$ cat config.mk
export PLATFORM = asap7
export DESIGN_NAME = lr35902_oam_dma
export DESIGN_NICKNAME = d
export VERILOG_FILES = /design/src/rtl/gb_defs.sv /design/src/rtl/lr35902_oam_dma.sv
export SDC_FILE = /design/constraint.sdc
export NUM_CORES = 1
export LEC_CHECK = 0
export BUFFER_PORTS_ARGS = -buffer_cell BUFx3_ASAP7_75t_R
export CELL_PAD_IN_SITES_DETAIL_PLACEMENT = 0
export CELL_PAD_IN_SITES_GLOBAL_PLACEMENT = 2
export CORE_ASPECT_RATIO = 1.75
export CORE_MARGIN = 1
export CORE_UTILIZATION = 36
export CORNER = WC
export DETAILED_ROUTE_END_ITERATION = 16
export PLACE_DENSITY_LB_ADDON = 0.1
export REMOVE_ABC_BUFFERS = 1
export SKIP_LAST_GASP = 1
export SYNTH_ARGS = -nofsm -noshare
export SYNTH_HDL_FRONTEND = slang
export SYNTH_SLANG_ARGS = --single-unit
$ cat constraint.sdc
# times in ps, capacitances in fF
create_clock -name clk -period 670 [get_ports clk]
set_input_delay 167.5 -clock clk [delete_from_list [all_inputs] [get_ports clk]]
set_output_delay 167.5 -clock clk [all_outputs]
set_load 1 [all_outputs]
$ cat src/rtl/gb_defs.sv
// Shared LR35902 definitions: OAM DMA constants, states and page helpers.
package gb_defs;

    localparam int          DMA_LEN      = 160;
    localparam int          M_CYCLE      = 4;
    localparam logic [7:0]  REG_DMA      = 8'h46;
    localparam logic [15:0] OAM_BASE     = 16'hFE00;
    localparam logic [7:0]  PAGE_VRAM_LO = 8'h80;
    localparam logic [7:0]  PAGE_VRAM_HI = 8'h9F;
    localparam logic [7:0]  PAGE_ECHO    = 8'hE0;

    typedef enum logic [1:0] {
        DMA_IDLE,
        DMA_START,
        DMA_XFER
    } dma_state_e;

    // E0..FF alias the echo of work RAM at C0..DF
    function automatic logic [7:0] dma_src_page(input logic [7:0] p);
        return (p >= PAGE_ECHO) ? p - 8'h20 : p;
    endfunction

    function automatic logic is_vram_page(input logic [7:0] p);
        return (p >= PAGE_VRAM_LO) && (p <= PAGE_VRAM_HI);
    endfunction

endpackage

$ cat src/rtl/lr35902_oam_dma.sv
// OAM DMA controller (FF46): copies LEN bytes from page P to OAM.
// Outputs are registered one clock behind the internal state/sub/idx counters.
module lr35902_oam_dma
    import gb_defs::*;
#(
    parameter int LEN  = DMA_LEN,
    parameter int TCYC = M_CYCLE
) (
    input  logic        clk,
    input  logic        reset,
    input  logic        reg_write,
    input  logic [7:0]  reg_din,
    output logic [7:0]  reg_dout,
    input  logic [7:0]  din,
    output logic [15:0] adr_rd,
    output logic        rd,
    output logic [7:0]  adr_wr,
    output logic [7:0]  dout,
    output logic        wr,
    output logic        active,
    output logic        drvext
);

    localparam logic [1:0] SUB_LAST = 2'(TCYC - 1);
    localparam logic [7:0] IDX_LAST = 8'(LEN - 1);

    dma_state_e state;
    logic [1:0] sub;
    logic [7:0] idx;
    logic [7:0] src_q;

    logic in_xfer;
    logic last_sub;

    assign in_xfer  = (state == DMA_XFER);
    assign last_sub = (sub == SUB_LAST);

    always_ff @(posedge clk) begin
        if (reset) begin
            state    <= DMA_IDLE;
            sub      <= 2'd0;
            idx      <= 8'd0;
            src_q    <= 8'd0;
            reg_dout <= 8'd0;
            adr_rd   <= 16'd0;
            adr_wr   <= 8'd0;
            dout     <= 8'd0;
            rd       <= 1'b0;
            wr       <= 1'b0;
            active   <= 1'b0;
            drvext   <= 1'b0;
        end else begin
            active <= in_xfer;
            rd     <= in_xfer;
            drvext <= in_xfer && !is_vram_page(src_q);
            wr     <= in_xfer && last_sub;
            if (in_xfer) begin
                adr_rd <= {src_q, idx};
                adr_wr <= idx;
            end
            // din answers the address presented since this byte's first clock
            if (in_xfer && last_sub)
                dout <= din;

            if (reg_write) begin
                src_q    <= dma_src_page(reg_din);
                reg_dout <= reg_din;
                sub      <= 2'd0;
                idx      <= 8'd0;
                state    <= DMA_START;
            end else begin
                unique case (state)
                    DMA_IDLE: begin
                        sub <= 2'd0;
                        idx <= 8'd0;
                    end
                    DMA_START: begin
                        sub <= sub + 2'd1;
                        if (last_sub) begin
                            sub   <= 2'd0;
                            idx   <= 8'd0;
                            state <= DMA_XFER;
                        end
                    end
                    DMA_XFER: begin
                        sub <= sub + 2'd1;
                        if (last_sub) begin
                            sub <= 2'd0;
                            if (idx == IDX_LAST) begin
                                idx   <= 8'd0;
                                state <= DMA_IDLE;
                            end else begin
                                idx <= idx + 8'd1;
                            end
                        end
                    end
                    default: state <= DMA_IDLE;
                endcase
            end
        end
    end

endmodule

==> impl_metrics.toml, run 1 <==
[placed_design]
dp_hpwl_um = 488
port_buffers = 62
place_congestion = 0.505
dpl.cell_count = 387

[drt]
drt-total-wl_um = 644
drc = 0
wl_per_cell_um = 1.63
antenna_left = 0
drt_iter0_drc = 34
firstDrtPassIters = 2
vias = 2238
viasPerCell = 5.67

[sta]
finalCritPeriodShare_pct = 66.4
setup_viol = 0
fmax_ghz = 2.25
rsz0062_at_grt = "false"
worst-slew-pin-transition_ps = 171
finalClockSkew_ps = 5.37
final.min_clock_period_ps = 445
finalHoldViolCount = 0
hold_slack_ps = 114
setup-tns-final_ps = 0
slew_violations = 0
relSlewSlack_pct = 46.4

[worst_setup_path]
worst_ep_required_time_ps = 751
max_stage_delay_ps = 138
path_max_fanout = 15
end_kind = "register"
slowest_stage = "DFFHQNx1"
path_class = "reg -> reg"
start_kind = "register"
crit_arrival_ps = 527
path_cells = "INVx1 -> OR3x1 -> OR2x2 -> OA211x2"
r2r_slack_ps = 225

[floorplan]
start_util_pct = 36.9
fp.dieH_um = 14.9
die_width_um = 9.39
num_rows = 47
dieArea_um2 = 140
core_um2 = 93.2
ios = 63

[synth]
synth_cells = 299
synthTopCellsByArea = "DFFHQNx1 41%, BUFx2 14%, OA211x2 13%, INVx1 6.9%, NAND2x1 3.8%"
avgSynthCellArea_um2 = 0.115
synth_area_um2 = 34.4
yosysTopAreaCell = "DFFHQNx1"
ys_ff_latch = 48
ys_seq_area_share_pct = 40.7
synth.distinct_cells = 25
ys_warn_count = 1
synth_top_cell_area_share_pct = 40.7

[pwr]
total_power_uw = 123
power.density_nw_per_um2 = 3220
internal_power_uw = 93.0
ir_drop_v = 0.000851
comb_power_share_pct = 13.4
p_seq_share_pct = 56.8
switchingPower_uw = 29.9
power.leakage_uw = 0.524
clock_power_share_pct = 29.8
switching_share_pct = 24.2

[clocking]
insertion_delay_ps = 84
numCtsBuffers = 5
cts_max_path_buffers = 2
cts-htree-levels = 2
cts_hold_buf = 0
clk_pin_slew_ps = 41
cts.repair.resized = 0
cts_root_buffer = "BUFx4"
postCtsSetupBuffers = 0
cts_num_sinks = 48
cts_tree = "done"

[global_routing]
overflow = 0
grt.total_usage_pct = 5.77
grt_pass1_wl_um = 1010
grt_max_degree = 22
grt_pass1_vias = 2133

[layout]
layout.nets = 319
drive_gt1_share_pct = 44.2
num_antenna_cells = 0
finalNonFillerCells = 395
area_delta_synth_final_pct = 11.6

[hold_path]
hp-class = "reg -> reg"

[flow_run]
maxCapViolCount = 0

[status]
status = "completed"
## cells by family (layout without fill, tap and decap cells)
| family | Yosys count | count (layout) | synth area share (%) |
|---|---|---|---|
| flip-flops | 48 | 48 | 40.7 |
| buffers and inverters | 124 | 126 | 21.8 |
| AND/OR/NAND/NOR | 66 | 66 | 17.4 |
| XOR/XNOR | 2 | 2 | 0.933 |
| adder cells (fa/ha/maj) | 2 | 2 | 0.764 |
| AO/OA/AOI/OAI | 57 | 57 | 18.3 |
## state kept, by name, indices dropped and copies added, names as in the netlist
register / cells
adr_rd: 16
dout: 8
idx: 8
reg_dout: 8
state: 2
sub: 2
active: 1
drvext: 1
src_q: 1
wr: 1
## cells in the mapped netlist (all sizes together)
cell type and instances:
AND2 4, AND3 6, AND4 5, AND5 1, AO21 12, AO221 1
AO32 2, AOI21 1, BUF 70, DFFHQN 48, INV 54, MAJ 2
NAND2 15, NOR2 7, OA21 3, OA211 37, OAI21 1, OR2 11
OR3 14, OR4 2, OR5 1, XOR2 2
## critical path: cells and delay by family, from the launching register on
| family | cells | cell delay, ps |
|---|---|---|
| DFF | 1 | 138 |
| buffers and inverters | 1 | 100 |
| AOI/OAI and AO/OA | 1 | 53 |
| and+or+nand+nor | 2 | 150 |
## metrics by stage
step | util, % | setup slack (ps) | instance area [um^2]
after floorplan | - | 234 | 29.2
after global placement | 40.3 | 226 | 37.5
after detailed placement | 40.3 | 225 | 37.5
after CTS | 41.1 | 222 | 38.3
after global routing | 41.1 | 203 | 38.3
final | 41.1 | 225 | 38.3
## power by group through the flow
stage	registers (uW)	logic (uW)	clock network, uW
after global routing	70.1	17.6	39.6
after global placement	72.9	16.8	0
after CTS	70.0	16.8	37.6
after floorplan	73.0	9.29	0
after detailed placement	72.9	16.8	0
final	70.0	16.6	36.8
## cell usage in the layout, fill, tap and decap left out, drive strengths merged, types with 3 or more instances in the layout
cell type / count
AND2: 4
AND3: 6
AND4: 5
AO21: 12
BUF: 71
DFFHQN: 48
INV: 55
NAND2: 15
NOR2: 7
OA21: 3
OA211: 37
OR2: 11
OR3: 14
## final cells by class
class / instances / area, um^2
Clock inverter: 1 / 0.0729
Multi-Input combinational cell: 127 / 12.9
Clock buffer: 7 / 0.744
Fill cell: 520 / 54.9
Timing Repair Buffer: 64 / 5.57
Inverter: 54 / 2.36
Tap cell: 94 / 2.74
Sequential cell: 48 / 14.0
## final timing paths
kind / startpoint / to / cells past startpoint
setup / recovery: state[0] / dout[5] / 4
setup reg to reg: state[0] / dout[5] / 4
hold / removal: dout[6] / dout[6] / 2
hold reg to reg: dout[6] / dout[6] / 2
## per-layer routing
layer | vias up | track usage, % | part of all wire (%) | routed length [um]
M1 | 916 | - | - | -
M2 | 1188 | 10.2 | 34 | 219
M3 | 92 | 12.6 | 55 | 351
M4 | 42 | 2.20 | 5.9 | 38
M5 | 0 | 2.95 | 5.4 | 35
M6 | 0 | 0 | 0 | 0
M7 | - | 0 | 0 | 0
No activity file was read; power rests on OpenSTA's default activity.
==> inputs of run 2 (changes only) <==
--- a/config.mk
+++ b/config.mk
@@ -10,7 +10,7 @@
 export CELL_PAD_IN_SITES_GLOBAL_PLACEMENT = 2
 export CORE_ASPECT_RATIO = 1.75
 export CORE_MARGIN = 1
-export CORE_UTILIZATION = 36
+export CORE_UTILIZATION = 30
 export CORNER = WC
 export DETAILED_ROUTE_END_ITERATION = 16
 export PLACE_DENSITY_LB_ADDON = 0.1
==> constraint.sdc (replaced) <==
# times in ps, capacitances in fF
create_clock -name clk -period 381 [get_ports clk]
set_input_delay 95.25 -clock clk [delete_from_list [all_inputs] [get_ports clk]]
set_output_delay 95.25 -clock clk [all_outputs]
set_load 1 [all_outputs]
==> impl_metrics.toml, run 2 (synthesized netlist as in run 1, its figures left out) <==
[floorplan]
ios = 63
dieArea_um2 = 163
fp.dieH_um = 16.2
num_rows = 52
core_um2 = 113
die_width_um = 10.1
start_util_pct = 30.4

[placed_design]
port_buffers = 62
dp_hpwl_um = 542
place_congestion = 0.532

[layout]
final_common_cell = "BUFx3"
layout.nets = 336
largest_reg_flops = 16
seqCellArea_um2 = 14.0
post-route-util_pct = 35.4
area_delta_synth_final_pct = 16.2
fillers = 589
final_cell_mix = "62 x BUFx3, 53 x INVx1, 48 x DFFHQNx1, 37 x OA211x2, 20 x BUFx2"
drive_gt1_share_pct = 47.5
top_register = "adr_rd"
multi_input_area_um2 = 12.9
num_antenna_cells = 0

[sta]
finalCritPeriodShare_pct = 94.8
fmax_ghz = 2.77
slew_violations = 0
finalClockSkew_ps = 5.25
worst-slew-pin-transition_ps = 118
finalHoldViolCount = 0
rsz0062_at_grt = "false"
setup_viol = 0
relSlewSlack_pct = 63.0
final.min_clock_period_ps = 361

[hold_path]
hold_path_startpoint = "reset"
hold_path_end = "idx[2]"
hold_path_depth = 3
hp-class = "in -> reg"

[worst_setup_path]
path_class = "reg -> reg"
r2r.worst_path.cells = 4
r2r_slack_ps = 20
end_kind = "register"
r2r_end = "idx[7]"
start_kind = "register"
path_max_fanout = 6
worst_ep_required_time_ps = 463
r2r-start = "idx[3]"
crit_arrival_ps = 443

[status]
status = "completed"

[drt]
drt-total-wl_um = 683
drc = 0
viasPerCell = 5.33
drt_iter0_drc = 45
firstDrtPassIters = 3
wl_per_cell_um = 1.62
antenna_left = 0
vias = 2249

[global_routing]
grt_max_degree = 19
grt_pass1_vias = 2234
grt_pass1_wl_um = 1050
grt.total_usage_pct = 5.23
overflow = 0

[clocking]
cts_tree = "done"
cts_root_buffer = "BUFx4"
insertion_delay_ps = 83
cts-htree-levels = 2
cts_hold_buf = 0
clk_pin_slew_ps = 42
cts_num_sinks = 48
cts_max_path_buffers = 2
numCtsBuffers = 5

[pwr]
ir_drop_v = 0.00162
power.density_nw_per_um2 = 5550
total_power_uw = 221
power.leakage_uw = 0.550

[flow_run]
maxCapViolCount = 0
run 2: cell count changes in the layout (fill, tap and decap cells not counted):
cell | previous run | this run
BUFx2 | 2 | 20
BUFx4f | 2 | 0
BUFx10 | 0 | 1
INVx1 | 54 | 53
INVx2 | 0 | 1
run 2: worst max path at each step:
stage,start,slack (ps),end,cells after the start
finish,idx[3],20,idx[7],4
global route,state[0],13,dout[0],4
CTS,state[0],5,dout[0],4
detailed placement,state[0],10,dout[0],4
global placement,state[0],19,dout[3],4
floorplan,state[1],-55,idx[4],4
run 2: stage by stage:
stage	setup slack [ps]	hold slack (ps)	cell area (um^2)	TNS [ps]	cells
6_report	20.0	53.0	39.9	0	422
5_1_grt	12.7	51.1	39.9	0	422
4_1_cts	5.08	50.2	39.9	0	422
3_5_place_dp	10.1	115	39.1	0	414
3_3_place_gp	18.6	115	39.1	0	414
2_1_floorplan	-55.1	110	29.2	-566	229
run 2: critical path, cell delays in order (launching register included):
cell and delay, ps:
DFFHQNx1 88, OR5x1 104, OR4x1 79, AND3x1 35
AO221x2 53
run 2: repair_timing:
item / 4_1_cts / 5_1_grt
setup buffers: 0 / 0
hold endpoints to repair: 0 / 0
endpoints found under the setup margin: 0 / 8
gates resized for setup: 0 / 1
run 2: layout make-up:
type	instances	share of cell area, %
flip-flops and latches	48	35.0
inverters	54	5.95
clock buffers	7	1.97
clock inverters	1	0.183
multi-input cells	127	32.2
repair buffers	81	17.1
well taps	104	7.59
run 2: where the power goes:
part	switching [uW]	internal (uW)	total, uW
sequential	1.43	121	123
clock	38.0	30.1	68.1
combinational	13.7	16.4	30.5
run 2: layer usage:
| metal | vias up | GRT usage, % | wire length (um) |
|---|---|---|---|
| M7 | - | 0 | 0 |
| M2 | 1175 | 8.67 | 235 |
| M3 | 82 | 11.9 | 364 |
| M6 | 0 | 0 | 0 |
| M5 | 0 | 2.96 | 47 |
| M1 | 950 | - | - |
| M4 | 42 | 1.77 | 36 |
==> inputs of run 3 (changes only) <==
--- a/config.mk
+++ b/config.mk
@@ -6,6 +6,7 @@
 export NUM_CORES = 1
 export LEC_CHECK = 0
 export BUFFER_PORTS_ARGS = -buffer_cell BUFx3_ASAP7_75t_R
+export CAP_MARGIN = 20
 export CELL_PAD_IN_SITES_DETAIL_PLACEMENT = 0
 export CELL_PAD_IN_SITES_GLOBAL_PLACEMENT = 2
 export CORE_ASPECT_RATIO = 1.75
==> constraint.sdc (replaced) <==
# times in ps, capacitances in fF
create_clock -name clk -period 381 [get_ports clk]
set_input_delay 38.1 -clock clk [delete_from_list [all_inputs] [get_ports clk]]
set_output_delay 38.1 -clock clk [all_outputs]
set_load 1 [all_outputs]
==> impl_metrics.toml, run 3 (synthesized netlist as in run 1, its figures left out) <==
[worst_setup_path]
path_class = "reg -> reg"
r2r_slack_ps = 27
max_stage_delay_ps = 104
end_kind = "register"
path_max_fanout = 6
slowest_stage = "OR5x1"
r2r-start = "idx[4]"
r2r.worst_path.cells = 4
cp-startpoint = "idx[4]"
worst_ep_required_time_ps = 462
r2r_end = "state[1]"
crit_arrival_ps = 436
start_kind = "register"
path_cells = "OR5x1 -> OR4x1 -> AO32x1 -> AND2x2"

[layout]
final_cell_mix = "65 x BUFx3, 54 x INVx1, 48 x DFFHQNx1, 37 x OA211x2"
post-route-util_pct = 35.6
layout.nets = 336
fillers = 604
num_antenna_cells = 0
largest_reg_flops = 16
drive_gt1_share_pct = 47.2
finalNonFillerCells = 422
top_register = "adr_rd"
area_delta_synth_final_pct = 17.0
final_common_cell = "BUFx3"

[sta]
fin_ws_ps = 26.7
worst-slew-pin-transition_ps = 137
final.min_clock_period_ps = 354
fmax_ghz = 2.82
setup_viol = 0
finalCritPeriodShare_pct = 93.0
rsz0062_at_grt = "false"
slew_violations = 0
relSlewSlack_pct = 57.2
finalHoldViolCount = 0
setup-tns-final_ps = 0
finalClockSkew_ps = 5.83

[floorplan]
start_util_pct = 30.4
ios = 63
fp.dieH_um = 16.2
dieArea_um2 = 163
core_um2 = 113
num_rows = 52
die_width_um = 10.1

[drt]
drt-total-wl_um = 699
wl_m3_um = 381
vias = 2276
route.m4.wl_um = 38
antenna_left = 0
wl_per_cell_um = 1.66
wl_m2_um = 237
viasPerCell = 5.39
firstDrtPassIters = 3
drc = 0
drt_iter0_drc = 29

[pwr]
total_power_uw = 231
power.density_nw_per_um2 = 5750
power.leakage_uw = 0.557
clock_power_share_pct = 33.5
comb_power_share_pct = 13.5
switchingPower_uw = 53.2
switching_share_pct = 23.0
ir_drop_v = 0.00174
p_seq_share_pct = 53.1
internal_power_uw = 178

[global_routing]
grt_pass1_vias = 2231
grt_pass1_wl_um = 1090
grt_max_degree = 20
overflow = 0
grt.total_usage_pct = 5.43

[clocking]
cts_hold_buf = 2
postCtsSetupBuffers = 0
numCtsBuffers = 5
cts_num_sinks = 48
cts_root_buffer = "BUFx4"
cts-htree-levels = 2
cts_max_path_buffers = 2
cts_tree = "done"
cts.repair.resized = 0
clk_pin_slew_ps = 42
insertion_delay_ps = 84

[placed_design]
dp_hpwl_um = 550
port_buffers = 62
dpl.cell_count = 412
place_congestion = 0.533
dpl_worst_slack_ps = 29.3

[hold_path]
hold_path_startpoint = "reg_din[4]"
hp-class = "in -> reg"
hold_path_depth = 4
hold_path_end = "reg_dout[4]"

[flow_run]
maxCapViolCount = 0

[status]
status = "completed"
run 3: power by group through the flow:
stage	clock (uW)	combinational [uW]	sequential [uW]
2_1_floorplan	0	16.2	128
6_report	77.4	31.2	123
5_1_grt	82.8	33.2	123
4_1_cts	79.1	31.8	123
3_5_place_dp	0	31.4	128
3_3_place_gp	0	31.5	128
run 3: worst max path at each step:
stage | endpoint
global placement | idx[7]
global route | idx[7]
detailed placement | idx[7]
finish | state[1]
CTS | state[1]
floorplan | idx[4]
run 3: final cells by class:
cell class,count,area [um^2],share of cell area (%)
inverter,54,2.36,5.87
sequential,48,14.0,34.8
tap,104,3.03,7.54
multi-input combinational,127,12.9,32.0
timing repair buffer,81,6.93,17.2
clock buffer,8,1.04,2.57
run 3: metrics by stage:
stage	area, um^2	hold slack [ps]
3_3_place_gp	39.0	92.3
3_5_place_dp	39.0	92.1
4_1_cts	40.2	19.3
5_1_grt	40.2	15.3
2_1_floorplan	29.2	56.0
6_report	40.2	21.5
run 3: worst max-delay path: cells and delay by family (launching register included):
family	cells	cell delay (ps)
DFF	1	87
and+or+nand+nor	3	211
AOI/OAI and AO/OA	1	52
run 3: routing by layer:
metal  global-route usage (%)  share of wire, %
M4                       1.82               5.4
M5                       2.76               5.9
M6                          0                 0
M2                       9.49                34
M3                       12.2                55
M7                          0                 0
